--- config.mk ---
export PLATFORM = asap7
export DESIGN_NAME = pipe_hazard_ctrl
export DESIGN_NICKNAME = d
export VERILOG_FILES = /design/src/rtl/pipe_hazard_ctrl.sv
export SDC_FILE = /design/constraint.sdc
export NUM_CORES = 1
export LEC_CHECK = 0
export BUFFER_PORTS_ARGS = -buffer_cell BUFx4_ASAP7_75t_R
export CORE_MARGIN = 1
export CORE_UTILIZATION = 56
export CORNER = TC
export CTS_CLUSTER_SIZE = 25
export DETAILED_ROUTE_END_ITERATION = 7
export MAX_ROUTING_LAYER = M5
export PLACE_DENSITY = 0.9
export REMOVE_ABC_BUFFERS = 1
export SETUP_SLACK_MARGIN = 20.0
export SYNTH_ARGS = -nofsm -noshare
export SYNTH_HDL_FRONTEND = slang
export SYNTH_SLANG_ARGS = --single-unit
--- constraint.sdc ---
# times in ps, capacitances in fF
create_clock -name clk -period 1030 [get_ports clk]
set_input_delay 103 -clock clk [delete_from_list [all_inputs] [get_ports clk]]
set_output_delay 103 -clock clk [all_outputs]
set_load 1 [all_outputs]
--- src/rtl/pipe_hazard_ctrl.sv ---
// Central hazard controller for the 5-stage pipeline: drives buffer enables/clears
// and the PC write enable, and counts stall and flush events.
module pipe_hazard_ctrl #(
    parameter int MEM_TIMEOUT = 255,
    parameter int CNT_W       = 16
) (
    input  logic             clk,
    input  logic             rst_n,
    input  logic [4:0]       id_R1_pos,
    input  logic [4:0]       id_R2_pos,
    input  logic             id_uses_R1,
    input  logic             id_uses_R2,
    input  logic [4:0]       ex_dst,
    input  logic             ex_mem_read,
    input  logic             branch_taken,
    input  logic             mem_req,
    input  logic             mem_ready,
    input  logic             wb_syscall,
    input  logic [31:0]      wb_v0,
    input  logic             resume,
    output logic             pc_en,
    output logic             ifid_en,
    output logic             ifid_clr,
    output logic             idex_en,
    output logic             idex_clr,
    output logic             exmem_en,
    output logic             exmem_clr,
    output logic             memwb_en,
    output logic             memwb_clr,
    output logic             halted,
    output logic             mem_err,
    output logic [CNT_W-1:0] stall_cnt,
    output logic [CNT_W-1:0] flush_cnt
);

    typedef enum logic [1:0] {
        ST_RUN      = 2'd0,
        ST_MEM_WAIT = 2'd1,
        ST_HALT     = 2'd2
    } state_t;

    // Control vector order: pc_en, ifid en/clr, idex en/clr, exmem en/clr, memwb en/clr
    localparam logic [8:0] CTRL_RUN    = 9'b1_10_10_10_10;
    localparam logic [8:0] CTRL_OFF    = 9'b0_00_00_00_00;
    localparam logic [8:0] CTRL_FLUSH  = 9'b1_11_11_10_10;
    localparam logic [8:0] CTRL_STALL  = 9'b0_00_11_10_10;
    localparam logic [8:0] CTRL_RESUME = 9'b1_10_10_10_11;
    localparam logic [7:0] TIMEOUT     = 8'(MEM_TIMEOUT);

    state_t           state_q, state_d;
    logic [7:0]       wait_q, wait_d;
    logic [CNT_W-1:0] stall_q, stall_d;
    logic [CNT_W-1:0] flush_q, flush_d;
    logic             halted_q, halted_d;
    logic             mem_err_q, mem_err_d;
    logic [8:0]       ctrl_s;
    logic             run_rules_s;
    logic             load_use_s;
    logic             halt_req_s;
    logic             freeze_s;

    function automatic logic [CNT_W-1:0] sat_inc(input logic [CNT_W-1:0] v);
        logic [CNT_W-1:0] max_v;
        max_v = '1;
        if (v == max_v) begin
            sat_inc = v;
        end else begin
            sat_inc = v + {{(CNT_W-1){1'b0}}, 1'b1};
        end
    endfunction

    assign load_use_s = ex_mem_read && (ex_dst != 5'd0) &&
                        ((id_uses_R1 && (id_R1_pos == ex_dst)) ||
                         (id_uses_R2 && (id_R2_pos == ex_dst)));
    assign halt_req_s = wb_syscall && (wb_v0 == 32'd10);
    assign freeze_s   = mem_req && !mem_ready;

    // Next-state, counter and buffer-control decode
    always_comb begin
        state_d     = state_q;
        wait_d      = wait_q;
        stall_d     = stall_q;
        flush_d     = flush_q;
        halted_d    = halted_q;
        mem_err_d   = mem_err_q;
        ctrl_s      = CTRL_RUN;
        run_rules_s = 1'b0;
        case (state_q)
            ST_RUN: begin
                if (halt_req_s) begin
                    ctrl_s   = CTRL_OFF;
                    state_d  = ST_HALT;
                    halted_d = 1'b1;
                end else if (freeze_s) begin
                    ctrl_s  = CTRL_OFF;
                    state_d = ST_MEM_WAIT;
                    wait_d  = 8'd1;
                end else begin
                    run_rules_s = 1'b1;
                end
            end
            ST_MEM_WAIT: begin
                if (freeze_s) begin
                    ctrl_s = CTRL_OFF;
                    if (wait_q >= TIMEOUT) begin
                        state_d   = ST_HALT;
                        halted_d  = 1'b1;
                        mem_err_d = 1'b1;
                        wait_d    = 8'd0;
                    end else begin
                        wait_d = wait_q + 8'd1;
                    end
                end else begin
                    wait_d = 8'd0;
                    if (halt_req_s) begin
                        ctrl_s   = CTRL_OFF;
                        state_d  = ST_HALT;
                        halted_d = 1'b1;
                    end else begin
                        state_d     = ST_RUN;
                        run_rules_s = 1'b1;
                    end
                end
            end
            ST_HALT: begin
                // Resume takes priority over a syscall still sitting in WB
                if (resume) begin
                    ctrl_s    = CTRL_RESUME;
                    state_d   = ST_RUN;
                    halted_d  = 1'b0;
                    mem_err_d = 1'b0;
                end else begin
                    ctrl_s = CTRL_OFF;
                end
            end
            default: begin
                state_d = ST_RUN;
                wait_d  = 8'd0;
            end
        endcase
        if (run_rules_s) begin
            if (branch_taken) begin
                ctrl_s  = CTRL_FLUSH;
                flush_d = sat_inc(flush_q);
            end else if (load_use_s) begin
                ctrl_s  = CTRL_STALL;
                stall_d = sat_inc(stall_q);
            end else begin
                ctrl_s = CTRL_RUN;
            end
        end else begin
            stall_d = stall_q;
        end
    end

    // State, wait counter, performance counters and halt flags
    always_ff @(posedge clk or negedge rst_n) begin
        if (!rst_n) begin
            state_q   <= ST_RUN;
            wait_q    <= 8'd0;
            stall_q   <= '0;
            flush_q   <= '0;
            halted_q  <= 1'b0;
            mem_err_q <= 1'b0;
        end else begin
            state_q   <= state_d;
            wait_q    <= wait_d;
            stall_q   <= stall_d;
            flush_q   <= flush_d;
            halted_q  <= halted_d;
            mem_err_q <= mem_err_d;
        end
    end

    assign {pc_en, ifid_en, ifid_clr, idex_en, idex_clr,
            exmem_en, exmem_clr, memwb_en, memwb_clr} = ctrl_s;
    assign halted    = halted_q;
    assign mem_err   = mem_err_q;
    assign stall_cnt = stall_q;
    assign flush_cnt = flush_q;

endmodule

==> results of run 1 <==
==> final timing paths <==
path	from	endpoint	slack, ps	depth (start not counted)
max in group asynchronous	rst_n	stall_cnt[4]	936	1
hold / removal	halted	halted	54	1
setup / recovery	wb_v0[25]	idex_clr	520	8
min in group asynchronous	rst_n	state_q[1]	58	1
setup reg to reg	stall_cnt[1]	stall_cnt[8]	643	6
hold reg to reg	halted	halted	54	1
==> synthesized netlist by cell type (8+ instances only) <==
master,n,share of area
OR4x1,19,0.049
NOR2x1,9,0.020
DFFASRHQNx1,44,0.43
AO21x1,9,0.020
XNOR2x2,27,0.11
OR3x1,16,0.036
INVx1,53,0.059
OR5x1,9,0.027
AND3x1,9,0.020
XNOR2x1,9,0.040
OA21x2,8,0.021
==> layer usage <==
layer | part of all wire | wire, um
M6 | 0 | 0
M7 | 0 | 0
M5 | 0.077 | 63
M3 | 0.49 | 398
M2 | 0.33 | 272
M4 | 0.096 | 78
==> registers in the layout, indices dropped and copies added, names as in the netlist <==
register,count
stall_cnt,16
flush_cnt,16
state_q,2
halted,1
mem_err,1
wait_q,8
==> kinds of logic after synthesis <==
family                 synth area share
AND/OR/NAND/NOR                  0.2531
flip-flops                       0.4258
AO/OA/AOI/OAI                   0.08857
XOR/XNOR                         0.1507
other                          0.002233
buffers and inverters           0.07964
==> power breakdown <==
part	internal (W)	switching, W	leakage [nW]
Combinational	0.0000342	0.0000227	34.6
Sequential	0.0000532	0.00000874	7.85
Clock	0.0000114	0.0000153	0.819
==> per-stage QoR <==
step / instance area (um2) / cells / worst slack, ps / hold slack [ps] / utilization
after floorplan: 40.31 / 313 / 586.2 / 54.92 / -
after global placement: 52.07 / 471 / 524.3 / 57.04 / 0.7729
after detailed placement: 52.07 / 471 / 519.8 / 57.35 / 0.7729
after CTS: 52.78 / 478 / 519.7 / 55.35 / 0.7836
after global routing: 52.78 / 478 / 507.6 / 57.71 / 0.7836
final: 52.78 / 478 / 520.1 / 54.48 / 0.7836
==> final cells by class <==
class	count	area share
multi-input combinational	170	0.3655
sequential	44	0.3160
timing repair buffer	98	0.1895
inverter	54	0.04503
tie	45	0.03729
tap	60	0.03315
clock buffer	7	0.01354
==> impl_results.md, run 1 <==
- Final total power: 0.0001456 W
- FFs w/ async S/R, synth: 1.000
- Grt ovf: 0
- FF+latch count, synth: 44
- Clk_skew: 5.481 ps
- Yosys Warn Count: 1
- Number of hold buffers added after cts: 0
- CP top delay family: simple AND/OR/NAND/NOR gates
- Placer Congestion: 0.6191
- GRT M2 Usage: 0.2034
- Setup repair bufs after CTS: 0
- Commonest cells after routing, fill and taps aside: BUFx4 (98), INVx1 (53), DFFASRHQNx1 (44), TIEHIx1 (44), XNOR2x2 (27)
- Register area share after synthesis: 0.4258
- Worst path max stage delay: 53 ps
- Crit path kind: input port to primary output
- # rows: 30
- Max Root-Sink Buffers: 2
- Starting Density: 0.5816
- Post-detail-place hpwl: 670.8 um
- DRC: 0
- Vias in the first global route: 2986
- Inserted Clock Buffers: 5
- Worst-skew pair later-pin latency: 56 ps
- Hold crit path type: flop to flop
- Htree depth: 2
- Tcrit/Tclk final: 0.4950
- M3 Use GR: 0.1870
- Net count reported at finish: 475
- Via-to-Cell Ratio: 6.404
- Syn avg cell area: 0.1404 um2
- M4 GRT Util: 0.03198
- Final hold violation count: 0
- CP max-delay cell: OAI21x1
- Fmax: 1961 MHz
- Slew headroom: 0.6566
- Mapped Cells: 279
- DR WL/cell: 1.703 um
- DRT iter0 DRCs: 62
- Chip Height: 10.36 um
- Share of layout cells above drive strength 1: 0.4091
- Die Area: 107.4 um2
- Global-route usage over all layers: 0.1244
- Final wirelength: 814 um
- DRT Pass-1 Iters: 4
- Crit start category: input port
- CTS tree: done
- CP bufs+invs: 3
- Slew Viols, Final: 0
- Vias post-DR: 3061
- CP Max Fanout: 14
- Outcome: complete, no violations
- Most used DFF post-synth: DFFASRHQNx1
- # port buffers: 98
- RSZ-0062 raised after global routing: false
- Pin count of the biggest net entering global routing: 45
- Final-layout fill cell count: 330
- Post-route ant nets: 0
- Multi-input logic area: 19.29 um2
- Busiest layer in global routing: M2
- Pwr/cell area: 2759 nW/um2
- Leakage: 43.27 nW
- Data arrival, critical path: 407 ps
- Post-route minimum period: 509.9 ps
- Max cap viols: 0
- Commonest non-fill, non-tap cell in the layout: BUFx4
- Measured slew at the worst slew-check pin: 109.9 ps
- Syn Std Cell Area: 39.18 um2
- CP Cell Sequence: BUFx4 > OR4x1 > OR5x1 > OR4x1 > OAI21x1 > INVx1 > OR2x2 > BUFx4
- N_diodes: 0
- Core area: 67.36 um2
- CP required: 927 ps
- # resized after CTS: 0
- Root Buffer: BUFx2
- Clock Pin Slew Worst Setup and Hold Paths: 36 ps
- Count of different cell masters after synthesis: 30
- Crit path capture type: primary output
- First-pass GRT wire length: 1351 um
- Area delta synth->final: 34.72%
- Worst vdd ir: 0.8025 mV
- TNS Setup: 0 ps
- I/O Pins: 100
- Final Setup Violations: 0
- Register area: 16.68 um2
- CTS sink cnt: 44
- Die width: 10.36 um
Note: power is estimated with default switching activity, not from simulation.
==> run 2: changes to the inputs <==
--- a/config.mk
+++ b/config.mk
@@ -5,14 +5,15 @@
 export SDC_FILE = /design/constraint.sdc
 export NUM_CORES = 1
 export LEC_CHECK = 0
+export ABC_AREA = 1
 export BUFFER_PORTS_ARGS = -buffer_cell BUFx4_ASAP7_75t_R
 export CORE_MARGIN = 1
-export CORE_UTILIZATION = 56
+export CORE_UTILIZATION = 50
 export CORNER = TC
 export CTS_CLUSTER_SIZE = 25
 export DETAILED_ROUTE_END_ITERATION = 7
 export MAX_ROUTING_LAYER = M5
-export PLACE_DENSITY = 0.9
+export PLACE_DENSITY = 0.82
 export REMOVE_ABC_BUFFERS = 1
 export SETUP_SLACK_MARGIN = 20.0
 export SYNTH_ARGS = -nofsm -noshare
==> constraint.sdc (replaced) <==
# times in ps, capacitances in fF
create_clock -name clk -period 465 [get_ports clk]
set_input_delay 46.5 -clock clk [delete_from_list [all_inputs] [get_ports clk]]
set_output_delay 46.5 -clock clk [all_outputs]
set_load 1 [all_outputs]
==> run 2 against run 1 <==
Against the previous run: combinational power increased by 150%; sequential cell count unchanged; critical path depth unchanged; design area increased by 25%; sequential share of layout area decreased by 6.3 points; synthesized cell count increased by 36%; clock skew increased by 0.71 ps; register-to-register slack got worse by 570 ps; highest routed layer unchanged.
==> impl_results.md, run 2 <==
- Core Util, Final: 0.6475 (-0.1360)
- Max cap viols: 0 (unchanged)
- Clock power share: 0.194 (+0.011)
- Post-detail-place hpwl: 745.7 um (+11%)
- Via-to-Cell Ratio: 5.797 (-9.5%)
- Crit path kind: flop to flop
- Syn Std Cell Area: 52.36 um2 (+34%)
- Most used DFF post-synth: DFFASRHQNx1
- Setup repair bufs after CTS: 0 (unchanged)
- Starting Density: 0.5135 (-0.06808)
- Reg2reg start: flush_cnt[0]
- Area delta synth->final: 26.09%
- Outcome: complete, no violations
- NetSw: 0.0001245 W (+170%)
- Slew Viols, Final: 0 (unchanged)
- Worst setup startpoint: flush_cnt[0]
- Worst vdd ir: 1.972 mV (+150%)
- Die width: 12.23 um (+18%)
- I/O Pins: 100 (unchanged)
- Mapped Cells: 379 (+36%)
- First-pass GRT wire length: 1546 um (+14%)
- Count of different cell masters after synthesis: 32 (+6.7%)
- Htree depth: 2 (unchanged)
- Slew headroom: 0.4907 (-0.1659)
- Top cells by count, synth: NAND2x1 (59), INVx1 (55), DFFASRHQNx1 (44)
- Post-Place Cells: 584 (+24%)
- # resized after CTS: 0 (unchanged)
- Inserted Clock Buffers: 5 (unchanged)
- Max Root-Sink Buffers: 2 (unchanged)
- Vias post-DR: 3432 (+12%)
- DR WL/cell: 1.503 um (-12%)
- Chip Height: 12.23 um (+18%)
- # port buffers: 98 (unchanged)
- Measured slew at the worst slew-check pin: 163.0 ps (+53.10 ps)
- Final wirelength: 890 um (+9.3%)
- # rows: 37 (+23%)
- CP Max Fanout: 15 (+1)
- DR WL M4: 77 um (-1.3%)
- CP required: 504 ps (-423 ps)
- Pin count of the biggest net entering global routing: 45 (unchanged)
- TNS Setup: 0 ps (unchanged)
- Syn avg cell area: 0.1381 um2 (-1.6%)
- Top cell type's share of synthesized area: 0.3186 (-0.1072)
- Data arrival, critical path: 427 ps (+20 ps)
- DRT iter0 DRCs: 50 (-19%)
- Pwr/cell area: 4677 nW/um2 (+70%)
- Placer Congestion: 0.6011 (-2.9%)
- Comb power frac: 0.458 (+0.067)
- Number of hold buffers added after cts: 0 (unchanged)
- Pint: 0.0001842 W (+86%)
- Main area contributors after synthesis: DFFASRHQNx1 (32%), XOR2x2 (13%), NAND2x1 (9.9%), NAND3x1 (6.4%), NAND2x2 (6.1%)
- M2 WL: 339 um (+25%)
- Vias in the first global route: 3467 (+16%)
- Root Buffer: BUFx2
- Grt ovf: 0 (unchanged)
- Net count reported at finish: 574 (+21%)
- Cell taking the most area after synthesis: DFFASRHQNx1
- Final hold violation count: 0 (unchanged)
- Commonest cells after routing, fill and taps aside: BUFx4 (98), NAND2x1 (59), INVx1 (55), DFFASRHQNx1 (44), TIEHIx1 (44)
- FF+latch count, synth: 44 (unchanged)
- Register area share after synthesis: 0.3186 (-0.1072)
- Fmax: 2578 MHz
- N_diodes: 0 (unchanged)
- Post-route minimum period: 387.9 ps
- RSZ-0062 raised after global routing: false
- Die Area: 149.6 um2 (+39%)
- Clk_skew: 6.195 ps (+0.7140 ps)
- Core area: 102.0 um2 (+51%)
- CTS tree: done
- Switching Share: 0.4032 (+0.08252)
- M3 WL: 428 um (+7.5%)
- CTS sink cnt: 44 (unchanged)
- Leakage: 53.06 nW (+23%)
- Post-route ant nets: 0 (unchanged)
- Final Setup Violations: 0 (unchanged)
- FFs w/ async S/R, synth: 1.000 (unchanged)
- Fin cells: 592 (+24%)
- Most numerous cell in the Yosys netlist: NAND2x1
- Crit start category: flop
- DRC: 0 (unchanged)
- Hold crit path type: input port to async pin
- Worst-skew pair later-pin latency: 57 ps (about the same)
- Yosys Warn Count: 1 (unchanged)
- Share of layout cells above drive strength 1: 0.3784 (-0.03071)
- Clock Pin Slew Worst Setup and Hold Paths: 41 ps (+5 ps)
- Commonest non-fill, non-tap cell in the layout: BUFx4
- Global-route usage over all layers: 0.1001 (-0.02433)
- Crit path capture type: flop
- DRT Pass-1 Iters: 4 (unchanged)
- Tcrit/Tclk final: 0.8343
- Seq pwr share: 0.348 (-0.078)
[run 2: per-stage QoR]
step / total power (W) / area [um2] / hold slack [ps] / worst slack (ps)
detailed placement: 0.0002528 / 65.29 / 56.47 / 84.02
floorplan: 0.0002056 / 52.95 / 25.34 / 108.4
global placement: 0.0002511 / 65.29 / 55.20 / 91.35
finish: 0.0003088 / 66.02 / 1.732 / 77.05
CTS: 0.0003119 / 66.02 / 4.196 / 79.73
global route: 0.0003219 / 66.02 / 3.602 / 56.71
[run 2: critical path: stages, from the launching register on]
cell	delay [ps]
DFFASRHQNx1	87
NOR2x2	25
NAND2x2	15
NOR2x2	20
AND4x2	51
NAND3x2	41
NAND2x2	84
NAND2x2	22
NAND2x2	14
[run 2: cell type report]
cell class | count | area, um2
fill | 531 | 35.94
multi-input combinational | 261 | 31.61
sequential | 44 | 16.68
timing repair buffer | 100 | 10.18
inverter | 60 | 2.697
tap | 74 | 2.158
tie | 45 | 1.968
clock buffer | 6 | 0.5686
clock inverter | 2 | 0.1604
[run 2: power groups by stage]
stage,Combinational [W],Clock (W),Sequential (W)
after global routing,0.000148,0.0000644,0.000109
final,0.000141,0.0000599,0.000107
after CTS,0.000143,0.0000615,0.000108
after detailed placement,0.000142,0,0.000111
after global placement,0.000141,0,0.000110
after floorplan,0.0000968,0,0.000109
[run 2: layer usage]
metal,GRT usage,vias to the layer above,share of wire
M2,0.1747,1802,0.38
M4,0.02620,52,0.087
M3,0.1507,188,0.48
M7,-,-,0
M1,-,1390,-
M5,0.02488,0,0.051
M6,-,0,0
[run 2: path summary, 6_finish.rpt]
| kind | to | slack (ps) | depth (start not counted) |
|---|---|---|---|
| max | flush_cnt[8] | 77 | 8 |
| min | flush_cnt[4] | 2 | 1 |
| max reg2reg | flush_cnt[8] | 77 | 8 |
| min reg2reg | flush_cnt[15] | 54 | 1 |
| max in group asynchronous | stall_cnt[9] | 428 | 1 |
| min in group clk | state_q[0] | 27 | 4 |
[run 2: cell families after synthesis]
kind of cell,share of synthesized area
AO/OA/AOI/OAI,0.09106
XOR/XNOR,0.1348
buffers and inverters,0.07602
flip-flops,0.3186
other,0.001671
AND/OR/NAND/NOR,0.3779
==> run 3: changes to the inputs <==
--- a/config.mk
+++ b/config.mk
@@ -5,15 +5,15 @@
 export SDC_FILE = /design/constraint.sdc
 export NUM_CORES = 1
 export LEC_CHECK = 0
-export ABC_AREA = 1
+export ABC_AREA = 0
 export BUFFER_PORTS_ARGS = -buffer_cell BUFx4_ASAP7_75t_R
 export CORE_MARGIN = 1
-export CORE_UTILIZATION = 50
+export CORE_UTILIZATION = 52
 export CORNER = TC
 export CTS_CLUSTER_SIZE = 25
 export DETAILED_ROUTE_END_ITERATION = 7
 export MAX_ROUTING_LAYER = M5
-export PLACE_DENSITY = 0.82
+export PLACE_DENSITY = 0.85
 export REMOVE_ABC_BUFFERS = 1
 export SETUP_SLACK_MARGIN = 20.0
 export SYNTH_ARGS = -nofsm -noshare
==> constraint.sdc (replaced) <==
# times in ps, capacitances in fF
create_clock -name clk -period 380 [get_ports clk]
set_input_delay 38 -clock clk [delete_from_list [all_inputs] [get_ports clk]]
set_output_delay 38 -clock clk [all_outputs]
set_load 1 [all_outputs]
==> run 3 against run 2 <==
Against the previous run: largest cell class unchanged; first-iteration DRC count rose by 70%; sequential cell count stayed put; design area down 18%; non-clock buffer count rose by 12; utilization up 10 points; global-route usage rose by 1.9 points; critical path depth did not move; combinational power grew 18%; clock power is 19% higher; via count is 10% lower; critical path type is now input port to primary output; worst hold slack better by 2.2 ps; sequential power is 54% higher.
==> impl_results.md, run 3 (synthesis gave the netlist of run 1 again) <==
- Placer Congestion: 0.5715 (-4.9%)
- DRT iter0 DRCs: 85 (+70%)
- Commonest cells after routing, fill and taps aside: BUFx4 (98), INVx1 (53), DFFASRHQNx1 (44), TIEHIx1 (44), XNOR2x2 (27)
- Hold crit path type: input port to async pin
- Global-route usage over all layers: 0.1189 (+0.01881)
- Multi-input logic area: 19.44 um2 (-39%)
- Clk_skew: 6.639 ps (+0.4435 ps)
- Post-route ant nets: 0 (unchanged)
- Tcrit/Tclk final: 0.9283
- Slew Viols, Final: 0 (unchanged)
- Clock Pin Slew Worst Setup and Hold Paths: 42 ps (about the same)
- TNS Setup: 0 ps (unchanged)
- R2r setup slk: 28 ps (-49 ps)
- CP Depth: 8 (unchanged)
- CP most frequent cell: BUFx4
- Area after DPL: 52.91 um2 (-19%)
- CP bufs+invs: 2 (+2)
- Worst path max stage delay: 57 ps (-30 ps)
- Final wirelength: 823 um (-7.5%)
- Pin count of the biggest net entering global routing: 45 (unchanged)
- Data arrival, critical path: 315 ps (-112 ps)
- Via-to-Cell Ratio: 6.202 (+7.0%)
- RSZ-0062 raised after global routing: true
- Pwr/cell area: 7427 nW/um2 (+59%)
- Crit path kind: input port to primary output
- Register area: 16.68 um2 (unchanged)
- Die Area: 114.0 um2 (-24%)
- Fmax: 2835 MHz
- Final instance area: 54.19 um2 (-18%)
- Core area: 72.32 um2 (-29%)
- CTS sink cnt: 44 (unchanged)
- Crit path capture type: primary output
- Vias in the first global route: 3173 (-8.5%)
- Final total power: 0.0004025 W (+30%)
- Measured slew at the worst slew-check pin: 109.4 ps (-53.56 ps)
- Grt ovf: 0 (unchanged)
- Inserted Clock Buffers: 5 (unchanged)
- Net count reported at finish: 490 (-15%)
- I/O Pins: 100 (unchanged)
- Worst-skew pair later-pin latency: 57 ps (about the same)
- Chip Height: 10.68 um (-13%)
- First-pass GRT wire length: 1358 um (-12%)
- Starting Density: 0.5417 (+0.02821)
- Worst r2r path cells: 6 (-2)
- CTS tree: done
- Vias post-DR: 3076 (-10%)
- N_diodes: 0 (unchanged)
- # port buffers: 98 (unchanged)
- Fin cells: 496 (-16%)
- Htree depth: 2 (unchanged)
- DRT Pass-1 Iters: 4 (unchanged)
- Max cap viols: 0 (unchanged)
- Post-Place Cells: 482 (-17%)
- CP max-delay cell: OR4x2
- Share of layout cells above drive strength 1: 0.4355 (+0.05711)
- DRC: 0 (unchanged)
- CP top delay family: simple AND/OR/NAND/NOR gates
- CP Max Fanout: 6 (-9)
- Final hold violation count: 0 (unchanged)
- Leakage: 45.68 nW (-14%)
- Commonest non-fill, non-tap cell in the layout: BUFx4
- Final Setup Violations: 0 (unchanged)
- CP Cell Sequence: BUFx4 > OR4x1 > OR5x1 > OR4x2 > OR2x2 > AO21x1 > OA21x2 > BUFx4
- Slew headroom: 0.6580 (+0.1674)
- Final-layout fill cell count: 385 (-27%)
- Root Buffer: BUFx2
- Post-detail-place hpwl: 665.6 um (-11%)
- Area delta synth->final: 38.33%
- CP required: 342 ps (-162 ps)
- DR WL/cell: 1.659 um (+10%)
- Max Root-Sink Buffers: 2 (unchanged)
- Die width: 10.68 um (-13%)
- Crit start category: input port
- Post-route minimum period: 352.8 ps
- # rows: 31 (-16%)
- Outcome: complete, no violations
- Worst vdd ir: 2.608 mV (+32%)
[run 3: power breakdown]
group / switching [W] / internal, W
Sequential: 0.0000213 / 0.000144
Clock: 0.0000463 / 0.0000251
Combinational: 0.0000654 / 0.000100
Total: 0.000133 / 0.000269
[run 3: path summary, 6_finish.rpt]
check                             start             to
hold reg to reg                  halted         halted
setup / recovery              wb_v0[25]        ifid_en
min in group clk                 resume     state_q[1]
max in group asynchronous         rst_n  stall_cnt[14]
hold / removal                    rst_n      wait_q[1]
setup reg to reg           stall_cnt[0]  stall_cnt[14]
[run 3: metal layers]
metal | GRT usage | wire, um | part of all wire | up-vias
M5 | 0.04014 | 58 | 0.070 | 0
M3 | 0.1899 | 408 | 0.50 | 236
M7 | - | 0 | 0 | -
M6 | - | 0 | 0 | 0
M2 | 0.1769 | 254 | 0.31 | 1582
M1 | - | - | - | 1190
M4 | 0.03967 | 101 | 0.12 | 68
[run 3: final cells by class]
class,count,area share
clock inverters,2,0.003228
tie cells,45,0.03632
inverters,54,0.04385
well taps,62,0.03336
clock buffers,6,0.009954
repair buffers,112,0.2069
multi-input cells,171,0.3586
flip-flops and latches,44,0.3078
[run 3: timing repair]
item,in CTS,in global routing
gates resized for setup,0,2
endpoints found under the setup margin,7,9
hold buffers,1,0
setup buffers,3,1
endpoints found under the hold margin,44,0
cloned,1,0
pin swaps,2,4
[run 3: per-stage QoR]
step / hold WS [ps] / util / worst slack (ps)
floorplan: 16.84 / - / 24.07
global placement: 57.14 / 0.7317 / 24.07
detailed placement: 57.73 / 0.7317 / 17.48
CTS: 6.062 / 0.7478 / 22.18
global route: 5.091 / 0.7494 / 18.87
finish: 3.899 / 0.7494 / 27.24
[run 3: worst reg2reg max path: cells and delay by family, from the launching register on]
| family | cells | stage delay (ps) |
|---|---|---|
| simple gates | 4 | 183 |
| flops | 1 | 70 |
| compound gates | 1 | 55 |
| xor+xnor | 1 | 28 |
